The PDK used here is IHP SG13G2 with a modified .lib file: the timing, capacitance and power values were changed, while the .lef, .gds and wire RC files are unchanged. All results below are for the modified .lib, and differ from what the original PDK gives.

`config.mk`:
```
export PLATFORM = ihp-sg13g2
export DESIGN_NAME = rd_empty_ctrl
export DESIGN_NICKNAME = d
export VERILOG_FILES = /design/src/rtl/fifo_pkg.sv /design/src/rtl/rd_empty_ctrl_gray2bin.sv /design/src/rtl/rd_empty_ctrl.sv
export SDC_FILE = /design/constraint.sdc
export NUM_CORES = 1
export LEC_CHECK = 0
export BUFFER_PORTS_ARGS = -buffer_cell sg13g2_buf_2
export CAP_MARGIN = 25
export CORE_MARGIN = 22
export CORE_UTILIZATION = 25
export CTS_CLUSTER_SIZE = 5
export DETAILED_ROUTE_END_ITERATION = 12
export LIB_FILES = /design/modified/sg13g2_stdcell_typ_1p20V_25C.lib
export SKIP_LAST_GASP = 1
export SYNTH_ARGS = -nofsm -noshare
export SYNTH_HDL_FRONTEND = slang
export SYNTH_HIERARCHICAL = 1
export SYNTH_SLANG_ARGS = --single-unit
```
`constraint.sdc`:
```
create_clock -name rd_clk -period 5.4 [get_ports rd_clk]
set_clock_uncertainty 0.05 [all_clocks]
set_input_delay 0.81 -clock rd_clk [delete_from_list [all_inputs] [get_ports rd_clk]]
set_output_delay 0.81 -clock rd_clk [all_outputs]
set_load 0.03 [all_outputs]
```
`src/rtl/fifo_pkg.sv`:
```
// Shared FIFO pointer helpers, used by both the read and write sides of the async FIFO.
// The Gray/binary conversions work on a zero-extended word, so they suit any pointer width up to FIFO_MAX_W.
package fifo_pkg;

  localparam int FIFO_MAX_W = 32;

  typedef logic [FIFO_MAX_W-1:0] ptr_word_t;

  function automatic ptr_word_t bin2gray(input ptr_word_t b);
    return (b >> 1) ^ b;
  endfunction

  // Zero upper bits leave the lower bits unaffected, so one fixed-width loop serves every pointer width.
  function automatic ptr_word_t gray2bin(input ptr_word_t g);
    ptr_word_t b;
    b[FIFO_MAX_W-1] = g[FIFO_MAX_W-1];
    for (int i = FIFO_MAX_W - 2; i >= 0; i--) begin
      b[i] = b[i+1] ^ g[i];
    end
    return b;
  endfunction

endpackage

```
`src/rtl/rd_empty_ctrl_gray2bin.sv`:
```
// Combinational Gray-to-binary converter for a WIDTH-bit pointer.
module gray2bin #(
  parameter int WIDTH = 9
) (
  input  logic [WIDTH-1:0] gray,
  output logic [WIDTH-1:0] bin
);

  fifo_pkg::ptr_word_t bin_wide;

  assign bin_wide = fifo_pkg::gray2bin(fifo_pkg::ptr_word_t'(gray));
  assign bin      = bin_wide[WIDTH-1:0];

endmodule

```
`src/rtl/rd_empty_ctrl.sv`:
```
// Read-side pointer and empty/level flag control for an async FIFO.
// The flags are computed from the next pointer, so a read that drains the FIFO raises empty on the same edge.
module rd_empty_ctrl
  import fifo_pkg::*;
#(
  parameter int ADDR_WIDTH    = 8,
  parameter int AEMPTY_THRESH = 4
) (
  input  logic                  rd_clk,
  input  logic                  rd_rstn,
  input  logic                  rd_en,
  input  logic [ADDR_WIDTH:0]   syn_wr_ptr,
  output logic [ADDR_WIDTH:0]   rd_ptr,
  output logic [ADDR_WIDTH-1:0] rd_addr,
  output logic                  rd_empty,
  output logic                  rd_almost_empty,
  output logic [ADDR_WIDTH:0]   rd_level,
  output logic                  rd_underflow
);

  localparam int PTR_W = ADDR_WIDTH + 1;

  logic [PTR_W-1:0] rd_ptr_bin;
  logic [PTR_W-1:0] rd_ptr_bin_next;
  logic [PTR_W-1:0] rd_gray_next;
  logic [PTR_W-1:0] wr_bin_s;
  logic [PTR_W-1:0] level_next;
  logic             rd_inc;
  ptr_word_t        gray_wide;

  gray2bin #(.WIDTH(PTR_W)) u_wr_g2b (
    .gray (syn_wr_ptr),
    .bin  (wr_bin_s)
  );

  // A read against an empty FIFO is dropped, not queued; the caller must retry.
  assign rd_inc          = rd_en & ~rd_empty;
  assign rd_ptr_bin_next = rd_ptr_bin + PTR_W'(rd_inc);
  assign gray_wide       = bin2gray(ptr_word_t'(rd_ptr_bin_next));
  assign rd_gray_next    = gray_wide[PTR_W-1:0];

  // The extra MSB keeps the difference correct across wrap: 0..2^ADDR_WIDTH.
  assign level_next = wr_bin_s - rd_ptr_bin_next;

  assign rd_addr = rd_ptr_bin[ADDR_WIDTH-1:0];

  always_ff @(posedge rd_clk) begin
    if (!rd_rstn) begin
      rd_ptr_bin      <= '0;
      rd_ptr          <= '0;
      rd_empty        <= 1'b1;
      rd_almost_empty <= 1'b1;
      rd_level        <= '0;
      rd_underflow    <= 1'b0;
    end else begin
      rd_ptr_bin      <= rd_ptr_bin_next;
      rd_ptr          <= rd_gray_next;
      rd_empty        <= (rd_gray_next == syn_wr_ptr);
      rd_almost_empty <= (level_next <= PTR_W'(AEMPTY_THRESH));
      rd_level        <= level_next;
      rd_underflow    <= rd_en & rd_empty;
    end
  end

endmodule

```
`ihp-sg13g2_excerpts/config.mk`:
```
# Excerpt of ihp-sg13g2/config.mk
# The design's config.mk overrides what is set with ?=.
export DONT_USE_CELLS += \
sg13g2_lgcp_1 \
sg13g2_sighold \
sg13g2_slgcp_1 \
sg13g2_dfrbp_2
export MIN_ROUTING_LAYER    ?= Metal2
export MAX_ROUTING_LAYER    ?= Metal5
```
`ihp-sg13g2_excerpts/tech.lef`:
```
# Excerpt of ihp-sg13g2/lef/sg13g2_tech.lef
LAYER Metal1
  TYPE ROUTING ;
  DIRECTION HORIZONTAL ;
  PITCH 0.42 ;
  WIDTH 0.16 ;
END Metal1
LAYER Metal2
  TYPE ROUTING ;
  DIRECTION VERTICAL ;
  PITCH 0.48 ;
  WIDTH 0.20 ;
END Metal2
LAYER Metal3
  TYPE ROUTING ;
  DIRECTION HORIZONTAL ;
  PITCH 0.42 ;
  WIDTH 0.20 ;
END Metal3
LAYER Metal4
  TYPE ROUTING ;
  DIRECTION VERTICAL ;
  PITCH 0.48 ;
  WIDTH 0.20 ;
END Metal4
LAYER Metal5
  TYPE ROUTING ;
  DIRECTION HORIZONTAL ;
  PITCH 0.42 ;
  WIDTH 0.20 ;
END Metal5
# Excerpt of ihp-sg13g2/lef/sg13g2_stdcell.lef
SITE CoreSite
  CLASS CORE ;
  SIZE 0.48 BY 3.78 ;
END CoreSite
```
`ihp-sg13g2_excerpts/setRC.tcl`:
```
# Excerpt of ihp-sg13g2/setRC.tcl
# Resistance in kohm and capacitance in pF, per um of wire. Final timing uses extracted values instead.
set_layer_rc -layer Metal2 -resistance 2.53519E-03 -capacitance 1.69121E-04
set_layer_rc -layer Metal3 -resistance 1.54329E-03 -capacitance 1.82832E-04
set_layer_rc -layer Metal4 -resistance 6.31424E-04 -capacitance 1.66454E-04
set_layer_rc -layer Metal5 -resistance 6.84051E-04 -capacitance 8.57431E-05
set_wire_rc -signal -resistance 2.07259E-03 -capacitance 1.73072E-04
set_wire_rc -clock -resistance 2.48603E-03 -capacitance 1.44812E-04
```
`ihp-sg13g2_excerpts/modified/cells.lib`:
```
/* Modified .lib (not the original IHP SG13G2 values) */
/* An excerpt, not the whole library; the values are the modified ones that the flow read. It holds,
   for a selection of cell families, the type with the most instances after synthesis of run 1. Some
   cells of the worst setup path after layout of run 1 are included. Some of that path's arcs have
   their delay table, with only the index points near the path's slews and loads. Further tables are
   examples, with their first few index points only. Everything else is left out. */
/* /design/modified/sg13g2_stdcell_typ_1p20V_25C.lib (modified) */
library (sg13g2_stdcell_typ_1p20V_25C) {
  delay_model : table_lookup;
  capacitive_load_unit (1,pf);
  leakage_power_unit : "1pW";
  time_unit : "1ns";
  voltage_unit : "1V";
  input_threshold_pct_fall : 50;
  input_threshold_pct_rise : 50;
  nom_voltage : 1.2;
  output_threshold_pct_fall : 50;
  output_threshold_pct_rise : 50;
  slew_lower_threshold_pct_fall : 20;
  slew_lower_threshold_pct_rise : 20;
  slew_upper_threshold_pct_fall : 80;
  slew_upper_threshold_pct_rise : 80;
  power_lut_template (POWER_7x7ds1) {
    variable_1 : input_transition_time;
    variable_2 : total_output_net_capacitance;
  }
  lu_table_template (TIMING_DELAY_7x7ds1) {
    variable_1 : input_net_transition;
    variable_2 : total_output_net_capacitance;
  }
  power_lut_template (passive_POWER_7x1ds1) {
    variable_1 : input_transition_time;
  }
  cell (sg13g2_a21oi_1) {
    area : 9.072;
    cell_leakage_power : 148.82;
    pin (Y) {
      direction : "output";
      function : "!((A1*A2)+B1)";
      max_capacitance : 0.3;
    }
    pin (A1) {
      direction : "input";
      capacitance : 0.00295364;
      rise_capacitance : 0.0029262;
      fall_capacitance : 0.00298108;
    }
    pin (A2) {
      direction : "input";
      capacitance : 0.0029885;
      rise_capacitance : 0.0030339;
      fall_capacitance : 0.0029431;
    }
    pin (B1) {
      direction : "input";
      capacitance : 0.00282072;
      rise_capacitance : 0.00288982;
      fall_capacitance : 0.00275163;
    }
  }
  cell (sg13g2_a21oi_2) {
    area : 14.5152;
    pin (Y) {
      direction : "output";
      function : "!((A1*A2)+B1)";
      max_capacitance : 0.6;
      timing () {
        related_pin : "A2";
        timing_sense : negative_unate;
        timing_type : combinational;
        cell_fall (TIMING_DELAY_7x7ds1) {
          index_1 ("0.0186, 0.0966");
          index_2 ("0.001, 0.0468");
          values ( \
            "0.0456121, 0.154476", \
            "0.0769446, 0.196349" \
          );
        }
      }
    }
    pin (A1) {
      direction : "input";
      capacitance : 0.00569678;
      rise_capacitance : 0.00564295;
      fall_capacitance : 0.0057506;
    }
    pin (A2) {
      direction : "input";
      capacitance : 0.00595867;
      rise_capacitance : 0.00604793;
      fall_capacitance : 0.00586942;
    }
    pin (B1) {
      direction : "input";
      capacitance : 0.00552731;
      rise_capacitance : 0.00566602;
      fall_capacitance : 0.00538859;
    }
  }
  cell (sg13g2_and2_1) {
    area : 9.072;
    cell_leakage_power : 148.619;
    pin (X) {
      direction : "output";
      function : "(A*B)";
      max_capacitance : 0.3;
    }
    pin (A) {
      direction : "input";
      capacitance : 0.00213575;
      rise_capacitance : 0.00213727;
      fall_capacitance : 0.00213422;
    }
    pin (B) {
      direction : "input";
      capacitance : 0.00213034;
      rise_capacitance : 0.00217518;
      fall_capacitance : 0.0020855;
    }
  }
  cell (sg13g2_and4_1) {
    area : 14.5152;
    pin (X) {
      direction : "output";
      function : "(A*B*C*D)";
      max_capacitance : 0.3;
      timing () {
        related_pin : "C";
        timing_sense : positive_unate;
        timing_type : combinational;
        cell_fall (TIMING_DELAY_7x7ds1) {
          index_1 ("0.0186, 0.0966, 0.174, 0.3294");
          index_2 ("0.001, 0.0234, 0.039");
          values ( \
            "0.0591195, 0.106595, 0.135111", \
            "0.090494, 0.138593, 0.167214", \
            "0.11213, 0.161498, 0.190144", \
            "0.143787, 0.195645, 0.224388" \
          );
        }
      }
    }
    pin (A) {
      direction : "input";
      capacitance : 0.00199061;
      rise_capacitance : 0.00197938;
      fall_capacitance : 0.00200184;
    }
    pin (B) {
      direction : "input";
      capacitance : 0.00209646;
      rise_capacitance : 0.00212542;
      fall_capacitance : 0.0020675;
    }
    pin (C) {
      direction : "input";
      capacitance : 0.0020926;
      rise_capacitance : 0.00212937;
      fall_capacitance : 0.00205582;
    }
    pin (D) {
      direction : "input";
      capacitance : 0.00209929;
      rise_capacitance : 0.00214399;
      fall_capacitance : 0.00205457;
    }
  }
  cell (sg13g2_buf_1) {
    area : 7.2576;
    cell_leakage_power : 156.65;
    pin (X) {
      direction : "output";
      function : "A";
      max_capacitance : 0.3;
    }
    pin (A) {
      direction : "input";
      capacitance : 0.00194652;
      rise_capacitance : 0.00197175;
      fall_capacitance : 0.00192128;
    }
  }
  cell (sg13g2_buf_2) {
    area : 9.072;
    pin (X) {
      direction : "output";
      function : "A";
      max_capacitance : 0.6;
      timing () {
        related_pin : "A";
        timing_sense : positive_unate;
        timing_type : combinational;
        cell_rise (TIMING_DELAY_7x7ds1) {
          index_1 ("0.0186, 0.0966");
          index_2 ("0.001, 0.0468");
          values ( \
            "0.0717674, 0.161539", \
            "0.119691, 0.210845" \
          );
        }
      }
    }
    pin (A) {
      direction : "input";
      capacitance : 0.00225256;
      rise_capacitance : 0.00229018;
      fall_capacitance : 0.00221495;
    }
  }
  cell (sg13g2_dfrbpq_1) {
    area : 48.9888;
    cell_leakage_power : 510.516;
    pin (Q) {
      direction : "output";
      function : "IQ";
      max_capacitance : 0.3;
      timing () {
        related_pin : "CLK";
        timing_sense : non_unate;
        timing_type : rising_edge;
        cell_rise (TIMING_DELAY_7x7ds1) {
          index_1 ("0.0186, 0.0966");
          index_2 ("0.001, 0.0234, 0.039");
          values ( \
            "0.239157, 0.338981, 0.405254", \
            "0.296641, 0.397344, 0.463795" \
          );
        }
      }
    }
    pin (CLK) {
      direction : "input";
      capacitance : 0.00254811;
      rise_capacitance : 0.0027318;
      fall_capacitance : 0.00233379;
      internal_power () {
        rise_power (passive_POWER_7x1ds1) {
          index_1 ("0.0186, 0.0966, 0.174");
          values ( \
            "0.0119305, 0.0115133, 0.0115419" \
          );
        }
      }
    }
    pin (D) {
      direction : "input";
      capacitance : 0.00130605;
      rise_capacitance : 0.00129677;
      fall_capacitance : 0.00131534;
    }
    pin (RESET_B) {
      direction : "input";
      capacitance : 0.00467973;
      rise_capacitance : 0.00468886;
      fall_capacitance : 0.00467211;
    }
    ff (IQ,IQN) {
      clear : "RESET_B'";
      clocked_on : "CLK";
      next_state : "D";
    }
  }
  cell (sg13g2_inv_1) {
    area : 5.4432;
    cell_leakage_power : 101.435;
    pin (Y) {
      direction : "output";
      function : "!(A)";
      max_capacitance : 0.3;
      timing () {
        related_pin : "A";
        timing_sense : negative_unate;
        timing_type : combinational;
        cell_rise (TIMING_DELAY_7x7ds1) {
          index_1 ("0.0186, 0.0966, 0.174");
          index_2 ("0.001, 0.0234, 0.039");
          values ( \
            "0.0168631, 0.0696155, 0.105072", \
            "0.0326634, 0.104451, 0.14132", \
            "0.0405566, 0.132045, 0.173214" \
          );
        }
      }
    }
    pin (A) {
      direction : "input";
      capacitance : 0.00266673;
      rise_capacitance : 0.00271486;
      fall_capacitance : 0.00261861;
    }
  }
  cell (sg13g2_mux2_1) {
    area : 18.144;
    cell_leakage_power : 211.852;
    pin (X) {
      direction : "output";
      function : "(!S*A0)+(S*A1)";
      max_capacitance : 0.3;
      timing () {
        related_pin : "A0";
        timing_sense : positive_unate;
        timing_type : combinational;
        cell_rise (TIMING_DELAY_7x7ds1) {
          index_1 ("0.0186, 0.0966");
          index_2 ("0.001, 0.0234");
          values ( \
            "0.068431, 0.1296", \
            "0.0991918, 0.160649" \
          );
        }
      }
    }
    pin (A0) {
      direction : "input";
      capacitance : 0.0025303;
      rise_capacitance : 0.00256894;
      fall_capacitance : 0.00249165;
    }
    pin (A1) {
      direction : "input";
      capacitance : 0.002625;
      rise_capacitance : 0.00266348;
      fall_capacitance : 0.00258651;
    }
    pin (S) {
      direction : "input";
      capacitance : 0.00459578;
      rise_capacitance : 0.0046379;
      fall_capacitance : 0.00455367;
    }
  }
  cell (sg13g2_nand2_1) {
    area : 7.2576;
    cell_leakage_power : 82.0581;
    pin (Y) {
      direction : "output";
      function : "!(A*B)";
      max_capacitance : 0.3;
    }
    pin (A) {
      direction : "input";
      capacitance : 0.00245304;
      rise_capacitance : 0.00248849;
      fall_capacitance : 0.00241759;
    }
    pin (B) {
      direction : "input";
      capacitance : 0.0025314;
      rise_capacitance : 0.00263163;
      fall_capacitance : 0.00243117;
    }
  }
  cell (sg13g2_nand4_1) {
    area : 10.8864;
    pin (Y) {
      direction : "output";
      function : "!(A*B*C*D)";
      max_capacitance : 0.3;
      timing () {
        related_pin : "D";
        timing_sense : negative_unate;
        timing_type : combinational;
        cell_fall (TIMING_DELAY_7x7ds1) {
          index_1 ("0.0186, 0.0966, 0.174");
          index_2 ("0.001, 0.0234");
          values ( \
            "0.0929111, 0.292197", \
            "0.121849, 0.324783", \
            "0.14168, 0.351048" \
          );
        }
      }
    }
    pin (A) {
      direction : "input";
      capacitance : 0.00244038;
      rise_capacitance : 0.0024671;
      fall_capacitance : 0.00241364;
    }
    pin (B) {
      direction : "input";
      capacitance : 0.00255879;
      rise_capacitance : 0.00264093;
      fall_capacitance : 0.00247664;
    }
    pin (C) {
      direction : "input";
      capacitance : 0.00257471;
      rise_capacitance : 0.00266766;
      fall_capacitance : 0.00248176;
    }
    pin (D) {
      direction : "input";
      capacitance : 0.00254944;
      rise_capacitance : 0.00265308;
      fall_capacitance : 0.00244581;
    }
  }
  cell (sg13g2_nor2_1) {
    area : 7.2576;
    cell_leakage_power : 92.8743;
    pin (Y) {
      direction : "output";
      function : "!(A+B)";
      max_capacitance : 0.3;
      internal_power () {
        related_pin : "B";
        rise_power (POWER_7x7ds1) {
          index_1 ("0.0186, 0.0966, 0.174");
          index_2 ("0.001, 0.0234");
          values ( \
            "0.00210409, 0.00249764", \
            "0.00202551, 0.00225905", \
            "0.00217066, 0.00223821" \
          );
        }
      }
    }
    pin (A) {
      direction : "input";
      capacitance : 0.00337515;
      rise_capacitance : 0.00334352;
      fall_capacitance : 0.00340679;
    }
    pin (B) {
      direction : "input";
      capacitance : 0.00324016;
      rise_capacitance : 0.00332197;
      fall_capacitance : 0.00315833;
    }
  }
  cell (sg13g2_nor3_2) {
    area : 16.3296;
    pin (Y) {
      direction : "output";
      function : "!(A+B+C)";
      max_capacitance : 0.6;
      timing () {
        related_pin : "A";
        timing_sense : negative_unate;
        timing_type : combinational;
        cell_rise (TIMING_DELAY_7x7ds1) {
          index_1 ("0.0186, 0.0966");
          index_2 ("0.001, 0.0468");
          values ( \
            "0.102636, 0.403534", \
            "0.139489, 0.44375" \
          );
        }
      }
    }
    pin (A) {
      direction : "input";
      capacitance : 0.00639326;
      rise_capacitance : 0.00632024;
      fall_capacitance : 0.00646627;
    }
    pin (B) {
      direction : "input";
      capacitance : 0.0063845;
      rise_capacitance : 0.00638267;
      fall_capacitance : 0.00638632;
    }
    pin (C) {
      direction : "input";
      capacitance : 0.00618475;
      rise_capacitance : 0.0063749;
      fall_capacitance : 0.0059946;
    }
  }
  cell (sg13g2_o21ai_1) {
    area : 9.072;
    cell_leakage_power : 105.111;
    pin (Y) {
      direction : "output";
      function : "!((A1+A2)*B1)";
      max_capacitance : 0.3;
      timing () {
        related_pin : "A1";
        timing_sense : negative_unate;
        timing_type : combinational;
        cell_rise (TIMING_DELAY_7x7ds1) {
          index_1 ("0.0966, 0.174, 0.3294");
          index_2 ("0.001, 0.0234");
          values ( \
            "0.108697, 0.291876", \
            "0.129828, 0.323492", \
            "0.159805, 0.381354" \
          );
        }
      }
    }
    pin (A1) {
      direction : "input";
      capacitance : 0.00418072;
      rise_capacitance : 0.00429558;
      fall_capacitance : 0.00406586;
    }
    pin (A2) {
      direction : "input";
      capacitance : 0.00414234;
      rise_capacitance : 0.00437415;
      fall_capacitance : 0.00391054;
    }
    pin (B1) {
      direction : "input";
      capacitance : 0.00397994;
      rise_capacitance : 0.00409153;
      fall_capacitance : 0.00386835;
    }
  }
  cell (sg13g2_or3_1) {
    area : 12.7008;
    cell_leakage_power : 142.65;
    pin (X) {
      direction : "output";
      function : "(A+B+C)";
      max_capacitance : 0.3;
      timing () {
        related_pin : "B";
        timing_sense : positive_unate;
        timing_type : combinational;
        cell_rise (TIMING_DELAY_7x7ds1) {
          index_1 ("0.0966, 0.174");
          index_2 ("0.001, 0.0234");
          values ( \
            "0.114963, 0.191726", \
            "0.14424, 0.222462" \
          );
        }
      }
    }
    pin (A) {
      direction : "input";
      capacitance : 0.00321685;
      rise_capacitance : 0.00322996;
      fall_capacitance : 0.00320374;
    }
    pin (B) {
      direction : "input";
      capacitance : 0.00313426;
      rise_capacitance : 0.00317983;
      fall_capacitance : 0.00308869;
    }
    pin (C) {
      direction : "input";
      capacitance : 0.00297982;
      rise_capacitance : 0.00309924;
      fall_capacitance : 0.00286041;
    }
  }
  cell (sg13g2_tiehi) {
    area : 7.2576;
    cell_leakage_power : 83.0345;
    pin (L_HI) {
      direction : "output";
      function : "1";
    }
  }
  cell (sg13g2_xnor2_1) {
    area : 14.5152;
    cell_leakage_power : 253.197;
    pin (Y) {
      direction : "output";
      function : "!(A^B)";
      max_capacitance : 0.3;
      timing () {
        related_pin : "A";
        timing_sense : non_unate;
        timing_type : combinational;
        cell_rise (TIMING_DELAY_7x7ds1) {
          index_1 ("0.174, 0.3294");
          index_2 ("0.001, 0.0234, 0.039");
          values ( \
            "0.0841901, 0.209412, 0.286827", \
            "0.103598, 0.251185, 0.333572" \
          );
        }
      }
      internal_power () {
        related_pin : "B";
        rise_power (POWER_7x7ds1) {
          index_1 ("0.0186, 0.0966");
          index_2 ("0.001, 0.0234, 0.039");
          values ( \
            "0.0108979, 0.0108526, 0.0106053", \
            "0.0104359, 0.0106519, 0.0105994" \
          );
        }
      }
    }
    pin (A) {
      direction : "input";
      capacitance : 0.00680237;
      rise_capacitance : 0.00684253;
      fall_capacitance : 0.00676221;
    }
    pin (B) {
      direction : "input";
      capacitance : 0.00615686;
      rise_capacitance : 0.00618263;
      fall_capacitance : 0.00613108;
    }
  }
}
```
The following results are with the modified .lib, not the original.
The excerpt's cells in the synthesized netlist of run 1:

Instances and area
* nor2_1: number 37, area of all instances 268.5 um^2
* xnor2_1: number 34, area of all instances 493.5 um^2
* dfrbpq_1: number 29, area of all instances 1420.7 um^2
* a21oi_1: number 19, area of all instances 172.4 um^2
* o21ai_1: number 17, area of all instances 154.2 um^2
* nand2_1: number 16, area of all instances 116.1 um^2
* and2_1: number 10, area of all instances 90.7 um^2
* buf_1: number 7, area of all instances 50.8 um^2
* inv_1: number 6, area of all instances 32.7 um^2
* nor3_2: number 4, area of all instances 65.3 um^2
* nand4_1: number 4, area of all instances 43.5 um^2
* mux2_1: number 3, area of all instances 54.4 um^2
* a21oi_2: number 2, area of all instances 29.0 um^2
* or3_1: number 2, area of all instances 25.4 um^2
* and4_1: number 1, area of all instances 14.5 um^2
* tiehi: number 1, area of all instances 7.3 um^2
* other types (21): number 80, area of all instances 1117.5 um^2
* total: number 272, area of all instances 4156.6 um^2

Cell delays on the worst setup path of the routed design of run 1:

Extracted parasitics: loads include the wires, and delays are computed at the effective capacitance, not at the whole load.

* kind: input to register
* arrival at the input port: 0.8100 ns

Arc by arc
* buf_2: timing arc A->X, transitions rise->rise, wire delay to the input 0.0000 ns, slew at the input 0.0001 ns, load capacitance 0.0385 pF, arc delay 0.1335 ns
* xor2_1: timing arc A->X, transitions rise->rise, wire delay to the input 0.0004 ns, slew at the input 0.1111 ns, load capacitance 0.0391 pF, arc delay 0.2864 ns
* xnor2_1: timing arc A->Y, transitions rise->rise, wire delay to the input 0.0006 ns, slew at the input 0.2901 ns, load capacitance 0.0223 pF, arc delay 0.2335 ns
* xnor2_1: timing arc A->Y, transitions rise->rise, wire delay to the input 0.0005 ns, slew at the input 0.1991 ns, load capacitance 0.0209 pF, arc delay 0.2017 ns
* xor2_1: timing arc B->X, transitions rise->rise, wire delay to the input 0.0003 ns, slew at the input 0.1773 ns, load capacitance 0.0267 pF, arc delay 0.2361 ns
* nand2b_1: timing arc A_N->Y, transitions rise->rise, wire delay to the input 0.0001 ns, slew at the input 0.2049 ns, load capacitance 0.0029 pF, arc delay 0.1323 ns
* nand4_1: timing arc D->Y, transitions rise->fall, wire delay to the input 0.0000 ns, slew at the input 0.0481 ns, load capacitance 0.0063 pF, arc delay 0.1514 ns
* and4_1: timing arc C->X, transitions fall->fall, wire delay to the input 0.0000 ns, slew at the input 0.1250 ns, load capacitance 0.0211 pF, arc delay 0.1420 ns
* a221oi_1: timing arc A2->Y, transitions fall->rise, wire delay to the input 0.0001 ns, slew at the input 0.0628 ns, load capacitance 0.0158 pF, arc delay 0.3000 ns
* nor3_2: timing arc A->Y, transitions rise->fall, wire delay to the input 0.0002 ns, slew at the input 0.2950 ns, load capacitance 0.0272 pF, arc delay 0.2339 ns
* o21ai_1: timing arc A1->Y, transitions fall->rise, wire delay to the input 0.0004 ns, slew at the input 0.1582 ns, load capacitance 0.0092 pF, arc delay 0.1960 ns
* or3_1: timing arc B->X, transitions rise->rise, wire delay to the input 0.0000 ns, slew at the input 0.1501 ns, load capacitance 0.0072 pF, arc delay 0.1565 ns
* a21oi_2: timing arc A2->Y, transitions rise->fall, wire delay to the input 0.0001 ns, slew at the input 0.0481 ns, load capacitance 0.0090 pF, arc delay 0.0773 ns
* nor3_2: timing arc A->Y, transitions fall->rise, wire delay to the input 0.0001 ns, slew at the input 0.0692 ns, load capacitance 0.0019 pF, arc delay 0.1326 ns

* arrival: 3.4261 ns
* required time: 5.4398 ns
* slack: 2.0138 ns

The following results are with the modified .lib, not the original.
==> run metrics, run 1 <==
Worst-Margin Slew=0.471 ns; boundary pin count=41; fin crit period=3.39 ns; Setup Buffers After CTS=0; Max Slew Vio Count=0; # hold bufs at CTS=0; Post-DP HPWL=6390 µm; Area Growth Syn to Fin=10.3%; Yosys cell types=37; number of rows in the core area=33; Critical Path AT=3.43 ns; drt pass-1 iters=4; most common cell after layout, fill and taps aside=buf_2; hold crit path type=register to register; routed wl Metal4=197 µm; die area=29900 µm²; hold endpoint=rd_underflow; Place WS=1.73 ns; crit path max fanout=7; DRT Metal2 WL=4260 µm; Hold Crit Depth=1; post-DR vias/cell=5.54; Leakage=1020 nW; layout cell share with drive strength beyond 1=17.7%; IR drop worst, VDD=1200 µV; Avg WL per Cell=22.4 µm; Fillers=1128; die width=173 µm; diodes inserted=0; tap cells=0; multi-input logic area=2320 µm²; pin count of the biggest net entering global routing=9; max_slew headroom=81.2%; #FFs+latches synth=29; Worst-path clk slew=0.06 ns; DR DRC count=0; slowest stage cell, crit path=a221oi_1; Synth top area share=34.2%; vias in the first global route=1934; Max stage delay on crit path=0.30 ns; Post-Layout Cell Count=345; Register Area=1420 µm²; max-fanout violation count=0; Reg2Reg Depth=9; DR iter-0 viols=104; TNS Setup=0 ns; synthesized cell area=4160 µm²; CTS tree=done; Critical R2R Launch=rd_ptr_bin[0]; most frequent cells in the layout=40 x buf_2, 37 x nor2_1, 34 x xnor2_1; sequential fraction of the synthesis area=34.2%; max cap viols=0; cell type contributing the most total cell area after synthesis=dfrbpq_1; total number of vias=1911; crit share post-route=62.7%; CTS sink cnt=29; Synth Warn #=4; min-delay src=rd_empty; Port Buffers=40; hold_ws=0.401 ns; worst setup margin=2.01 ns; core area=16000 µm²; crit path capture type=register; Routability Congestion=0.488; Setup-failing EPs final=0; total grt overflow=0; top cells by area, synth=dfrbpq_1 34%, xnor2_1 12%, xor2_1 7.0%; crit path kind=primary input to register; R2R Setup Slk=2.86 ns; worst-skew pair later-pin latency=0.30 ns; initial antenna violation count=0; Num CTS Buffers=9; H-Tree Depth=3; Final ANT Viol Nets=0; unrepaired setup endpoints after global routing=false; nets=356; CTS Buffer Depth=2; placed insts=333; highest routing layer actually used=Metal4; Post-Syn Instances=272; DR WL Metal3=3260 µm; WL final=7720 µm; Resized Gates After CTS=0; first-pass GRT wire length=12100 µm; Hold Fails Final Rpt=0; Die Ht=173 µm; worst path cell trace=buf_2, xor2_1, xnor2_1, xnor2_1, xor2_1, nand2b_1, nand4_1, and4_1, a221oi_1, nor3_2, o21ai_1, or3_1, a21oi_2, nor3_2; Power per Cell Area=132 nW/µm²; mean post-synth cell area=15.3 µm²; RR Endpoint=rd_almost_empty; CP Launch Type=primary input; Crit path required time=5.44 ns; initial core utilization=25.9%; gr usage total=3.61%; status=finished, final reports clean; root buf cell=buf_4; fmax=0.295 GHz
-- cells in the mapped netlist --
| library cell | n |
|---|---|
| xnor2_1 | 34 |
| nand2b_2 | 1 |
| a21oi_1 | 19 |
| nor3_2 | 4 |
| inv_1 | 6 |
| buf_4 | 3 |
| nor3_1 | 5 |
| and2_1 | 10 |
| nand4_1 | 4 |
| and4_1 | 1 |
| a21o_1 | 3 |
| or2_2 | 1 |
| nor2_2 | 1 |
| nor2b_1 | 7 |
| buf_8 | 6 |
| dfrbpq_1 | 29 |
| and3_1 | 2 |
| nor4_2 | 1 |
| tiehi | 1 |
| or3_1 | 2 |
| a21oi_2 | 2 |
| xor2_1 | 20 |
| inv_2 | 1 |
| buf_1 | 7 |
| a22oi_1 | 4 |
| nor2_1 | 37 |
| nand2b_1 | 5 |
| or2_1 | 2 |
| nor4_1 | 1 |
| a221oi_1 | 2 |
| o21ai_1 | 17 |
| nand3b_1 | 2 |
| nand2_1 | 16 |
| mux2_1 | 3 |
| nand3_1 | 9 |
| buf_16 | 3 |
| or3_2 | 1 |
-- power breakdown --
group	switching, W	total, W	internal [W]
clock	0.0000518	0.0000996	0.0000468
sequential	0.00000264	0.000338	0.000335
combinational	0.000101	0.000166	0.0000652
total	0.000155	0.000603	0.000447
-- per-layer routing --
layer	track usage, %	vias to the layer above
Metal1	-	1041
Metal5	0	-
Metal3	5.45	42
Metal2	9.45	828
Metal4	0	0
-- sequential cells by signal, indices dropped and copies added, names as in the netlist --
name,cells
rd_ptr_bin,9
rd_underflow,1
rd_empty,1
rd_ptr,8
rd_level,9
rd_almost_empty,1
-- per-stage QoR --
step,util [%],cell area (µm²),total power (W)
floorplan,-,4360,0.000479
global placement,27.7,4440,0.000504
detailed placement,27.7,4440,0.000508
CTS,28.6,4580,0.000607
global route,28.6,4580,0.000634
finish,28.6,4580,0.000603
-- how the worst max path moves through the flow --
stage | start | end | slack, ns
after floorplan | syn_wr_ptr[8] | rd_almost_empty | 1.97
after global placement | syn_wr_ptr[8] | rd_almost_empty | 1.81
after detailed placement | syn_wr_ptr[8] | rd_almost_empty | 1.73
after CTS | syn_wr_ptr[8] | rd_almost_empty | 2.05
after global routing | syn_wr_ptr[8] | rd_almost_empty | 1.80
final | syn_wr_ptr[8] | rd_almost_empty | 2.01
-- worst max-delay path, delay by kind of cell --
| kind | cells | cell delay, ns |
|---|---|---|
| xor+xnor | 4 | 0.96 |
| simple gates | 6 | 0.94 |
| compound gates | 3 | 0.58 |
| buf+inv | 1 | 0.13 |
-- area by class of cell --
class / count / area share (%)
flip-flops and latches: 29 / 31.0
clock inverters: 3 / 0.356
inverters: 7 / 0.871
clock buffers: 9 / 2.85
repair buffers: 52 / 9.81
tie cells: 29 / 4.59
multi-input cells: 216 / 50.5
-- logic make-up (layout without fill, tap and decap cells) --
group | after synthesis | in the layout | synth area share [%]
mux | 3 | 3 | 1.31
buf+inv | 26 | 71 | 9.91
other cells | 1 | 29 | 0.175
simple gates | 112 | 112 | 24.4
flops | 29 | 29 | 34.2
xor+xnor | 54 | 54 | 18.9
compound gates | 47 | 47 | 11.2
Note: power is estimated with default switching activity, not from simulation.
==> run 2, diff against run 1 <==
clock period = 3.4 ns   (was 5.4 ns; I/O delays follow)
The following results are with the modified .lib, not the original.
==> run 2 against run 1 <==
  * Largest cell class unchanged
  * Highest routed layer unchanged
  * First-iteration DRC count down 5.8%
  * Largest power group unchanged
  * Global-route usage is essentially flat
  * Via count is 1.9% higher
  * Non-clock buffer count up 2
==> run metrics, run 2 (same netlist as run 1, synthesis figures left out) <==
routed wl Metal4=215 µm; CTS Buffer Depth=2; most frequent cells in the layout=40 x buf_2, 37 x nor2_1, 34 x xnor2_1; crit share post-route=85.5%; CP Launch Type=primary input; crit path capture type=register; TNS Setup=0 ns; Max Slew Vio Count=0; crit path kind=primary input to register; root buf cell=buf_4; sequential power share=56.0%; Avg WL per Cell=22.5 µm; total grt overflow=0; IR drop worst, VDD=1580 µV; initial antenna violation count=0; Routability Congestion=0.508; DR WL Metal3=3370 µm; max_slew headroom=82.3%; max cap viols=0; hold crit path type=register to register; Leakage=1020 nW; Resized Gates After CTS=0; Int Pwr=0.000711 W; number of rows in the core area=33; tap cells=0; gr usage total=3.59%; # hold bufs at CTS=0; crit path max fanout=7; Area Growth Syn to Fin=10.7%; vias in the first global route=1998; DRT Metal2 WL=4230 µm; die area=29900 µm²; Worst-path clk slew=0.04 ns; Overall Power=0.000959 W; highest routing layer actually used=Metal4; Largest regs=rd_level (9), rd_ptr_bin (9), rd_ptr (8); Post-DP HPWL=6390 µm; H-Tree Depth=3; Power per Cell Area=208 nW/µm²; Port Buffers=40; Worst-Margin Slew=0.445 ns; Setup-failing EPs final=0; die width=173 µm; Die Ht=173 µm; worst-skew pair later-pin latency=0.29 ns; first-pass GRT wire length=12200 µm; Fillers=1126; CTS tree=done; unrepaired setup endpoints after global routing=false; Comb pwr share=27.7%; diodes inserted=0; total number of vias=1947; boundary pin count=41; Critical Path AT=2.94 ns; DR DRC count=0; clock network fraction of total power=16.3%; initial core utilization=25.9%; fin crit period=2.91 ns; core area=16000 µm²; max-fanout violation count=0; most common cell after layout, fill and taps aside=buf_2; WL final=7810 µm; Final ANT Viol Nets=0; pin count of the biggest net entering global routing=9; DR iter-0 viols=98; post-DR vias/cell=5.61; hold_ws=0.385 ns; Num CTS Buffers=9; status=finished, final reports clean; NetSw=0.000246 W; nets=358; Setup Buffers After CTS=0; Crit path required time=3.43 ns; fmax=0.344 GHz; CTS sink cnt=29; switching part of the total=25.7%; drt pass-1 iters=4; layout cell share with drive strength beyond 1=17.6%; Hold Fails Final Rpt=0
-- run 2: cell count changes in the layout (fill, tap and decap cells not counted), sizes merged --
| cell | previous run | this run |
|---|---|---|
| buf | 61 | 63 |
-- run 2: worst max-delay path: stages --
cell	delay, ns
buf_2	0.14
xor2_1	0.15
xnor2_1	0.14
xnor2_1	0.18
xor2_1	0.24
nand2b_1	0.14
nand4_1	0.16
and4_1	0.15
a221oi_1	0.32
nor3_2	0.24
o21ai_1	0.20
or3_1	0.16
a21oi_2	0.08
nor3_2	0.13
-- run 2: final cells by class --
class / instances / area, µm² / area share (%)
inverter: 7 / 39.9 / 0.868
sequential: 29 / 1420 / 30.9
tie: 29 / 210 / 4.58
timing repair buffer: 54 / 464 / 10.1
multi-input combinational: 216 / 2320 / 50.4
clock inverter: 3 / 16.3 / 0.355
clock buffer: 9 / 131 / 2.84
-- run 2: per-layer routing --
metal / track usage (%) / vias up
Metal4: 0 / 0
Metal5: 0 / -
Metal3: 5.44 / 40
Metal2: 9.37 / 862
Metal1: - / 1045
-- run 2: power by group through the flow --
stage	Combinational (W)	Clock (W)	Sequential (W)
finish	0.000266	0.000156	0.000537
CTS	0.000265	0.000165	0.000537
global route	0.000289	0.000181	0.000537
global placement	0.000258	0	0.000544
detailed placement	0.000264	0	0.000544
floorplan	0.000193	0	0.000569
-- run 2: final timing paths --
path,startpoint,end,slack [ns],cells past startpoint
setup / recovery,syn_wr_ptr[8],rd_almost_empty,0.49,14
hold / removal,rd_empty,rd_underflow,0.38,1
setup reg to reg,rd_ptr_bin[0],rd_almost_empty,0.86,9
hold reg to reg,rd_empty,rd_underflow,0.38,1
-- run 2: through the flow --
stage / cells / util, % / setup slack [ns] / area (µm²)
final: 347 / 28.7 / 0.494 / 4600
after detailed placement: 335 / 27.7 / 0.236 / 4450
after CTS: 347 / 28.7 / 0.537 / 4600
after global placement: 335 / 27.7 / 0.320 / 4450
after floorplan: 300 / - / 0.268 / 4360
after global routing: 347 / 28.7 / 0.274 / 4600
==> run 3, diff against run 2 <==
SKIP_CTS_REPAIR_TIMING = 1   (was unset)
SYNTH_HIERARCHICAL = unset   (was 1)
TNS_END_PERCENT = 100   (was unset)
The following results are with the modified .lib, not the original.
==> run 3 against run 2 <==
  * Highest routed layer unchanged
  * Critical path depth fell by 4
  * Die area rose by 4.8%
  * Critical endpoint unchanged
  * Sequential share of layout area fell by 2.6 points
  * Final area rose by 9.3%
  * Fmax rose by 1.9%
  * Core utilization fell by 0.071 points
  * Largest power group unchanged
==> run metrics, run 3 <==
worst-skew pair later-pin latency=0.30 ns; Worst-path clk slew=0.05 ns; drt pass-1 iters=4; diodes inserted=0; Routability Congestion=0.470; Worst path most repeated cell=nor4_2; Leakage=1110 nW; status=finished, final reports clean; CTS tree=done; nets=396; boundary pin count=41; cell type contributing the most total cell area after synthesis=dfrbpq_1; max_slew headroom=81.3%; fin crit period=2.85 ns; crit share post-route=83.9%; WL final=8910 µm; fmax=0.351 GHz; Power per Cell Area=170 nW/µm²; TNS Setup=0 ns; most instantiated cells after synthesis=39 x xnor2_1, 37 x nor2_1, 29 x dfrbpq_1; Hold Fails Final Rpt=0; Synth top area share=32.1%; DR DRC count=0; core area=17600 µm²; most frequent cells in the layout=40 x buf_2, 39 x xnor2_1, 37 x nor2_1; Post-DP HPWL=7350 µm; root buf cell=buf_4; layout cell share with drive strength beyond 1=15.8%; Primary FF master, synth=dfrbpq_1; most common cell in the synthesized netlist=xnor2_1; first-pass GRT wire length=13900 µm; IR drop worst, VDD=2610 µV; Largest regs=rd_level (9), rd_ptr_bin (9), rd_ptr (8); tap cells=0; Avg WL per Cell=23.1 µm; crit path capture type=register; DR iter-0 viols=162; Port Buffers=40; CP Launch Type=register; crit path max fanout=8; Max stage delay on crit path=0.53 ns; top cells by area, synth=dfrbpq_1 32%, xnor2_1 13%, nor2_1 6.1%; H-Tree Depth=3; sequential fraction of the synthesis area=32.1%; die area=31300 µm²; Die Ht=177 µm; Final ANT Viol Nets=0; Worst-Margin Slew=0.468 ns; most common cell after layout, fill and taps aside=buf_2; gr usage total=3.98%; synthesized cell area=4430 µm²; Critical Path AT=2.87 ns; slowest stage cell, crit path=nor4_2; Setup-failing EPs final=0; Post-Syn Instances=311; worst setup margin=0.548 ns; Num CTS Buffers=9; hold crit path type=primary input to register; pin count of the biggest net entering global routing=9; vias in the first global route=2240; Place WS=0.436 ns; Area Growth Syn to Fin=13.7%; Synth Warn #=1; post-DR vias/cell=5.89; Yosys cell types=37; unrepaired setup endpoints after global routing=false; initial core utilization=25.2%; Crit path required time=3.41 ns; total number of vias=2267; Max Slew Vio Count=0; number of rows in the core area=35; #FFs+latches synth=29; initial antenna violation count=0; CTS sink cnt=29; mean post-synth cell area=14.2 µm²; final core utilization=28.6%; die width=177 µm; crit path kind=register to register; max cap viols=0; max-fanout violation count=0; worst path cell trace=nand3b_1, nor4_2, and2_1, nand2_2, xor2_1, xnor2_1, nor2_1, a22oi_1, nand4_1, nor4_2; CTS Buffer Depth=2; total grt overflow=0
run 3: changes by cell type after synthesis, sizes merged, moves of 3 or more:
cell    previous run  this run
nand2b             6        10
and4               1         4
xor2              20        11
xnor2             34        39
or2                3         6
nor3               9        15
a221oi             2         9
a21o               3         8
buf               19        22
a21oi             21        24
nor2              38        41
inv                7        11
nand2             16        13
or3                3         0
run 3: metrics by stage:
step                      std cells  hold slack, ns  instance area (µm²)  power, W
after floorplan                 339           0.484                 4630  0.000670
after detailed placement        373           0.395                 4880  0.000709
after CTS                       385           0.341                 5030  0.000865
final                           385           0.365                 5030  0.000856
after global routing            385           0.324                 5030  0.000894
after global placement          373           0.412                 4880  0.000705
run 3: worst paths after layout:
check                                    from               to  slack, ns  cells after the start
worst max-delay path            rd_ptr_bin[0]  rd_almost_empty       0.55                     10
worst min-delay path                    rd_en     rd_underflow       0.36                      2
worst max register to register  rd_ptr_bin[0]  rd_almost_empty       0.55                     10
worst min register to register       rd_empty     rd_underflow       0.41                      1
run 3: cells by family after synthesis:
| logic type | count (synthesis) | synth area share (%) |
|---|---|---|
| multiplexers | 6 | 2.91 |
| AND/OR/NAND/NOR | 131 | 27.3 |
| buffers and inverters | 33 | 6.48 |
| AO/OA/AOI/OAI | 61 | 14.7 |
| XOR/XNOR | 50 | 16.4 |
| other | 1 | 0.164 |
| flip-flops | 29 | 32.1 |
run 3: power breakdown:
part / internal [W] / switching, W / total [W]
Combinational: 0.0000675 / 0.000105 / 0.000173
Sequential: 0.000524 / 0.00000446 / 0.000528
Clock: 0.0000743 / 0.0000795 / 0.000155
run 3: layout make-up:
class	count	area, µm²
multi-input combinational	248	2710
sequential	29	1420
fill	1262	12600
clock inverter	3	16.3
inverter	11	61.7
clock buffer	9	131
timing repair buffer	56	479
tie	29	210
run 3: worst max-delay path, delay by kind of cell (launching register included):
kind	cells	cell delay (ns)
and+or+nand+nor	7	1.80
DFF	1	0.41
xor gates and xnor gates	2	0.25
AOI/OAI and AO/OA	1	0.12
run 3: metal layers:
metal	routed length (µm)	global-route usage (%)	vias up	part of all wire [%]
Metal4	304	0.0292	0	3.4
Metal5	0	0	-	0
Metal3	3610	5.83	57	41
Metal1	-	-	1204	-
Metal2	4990	10.6	1006	56
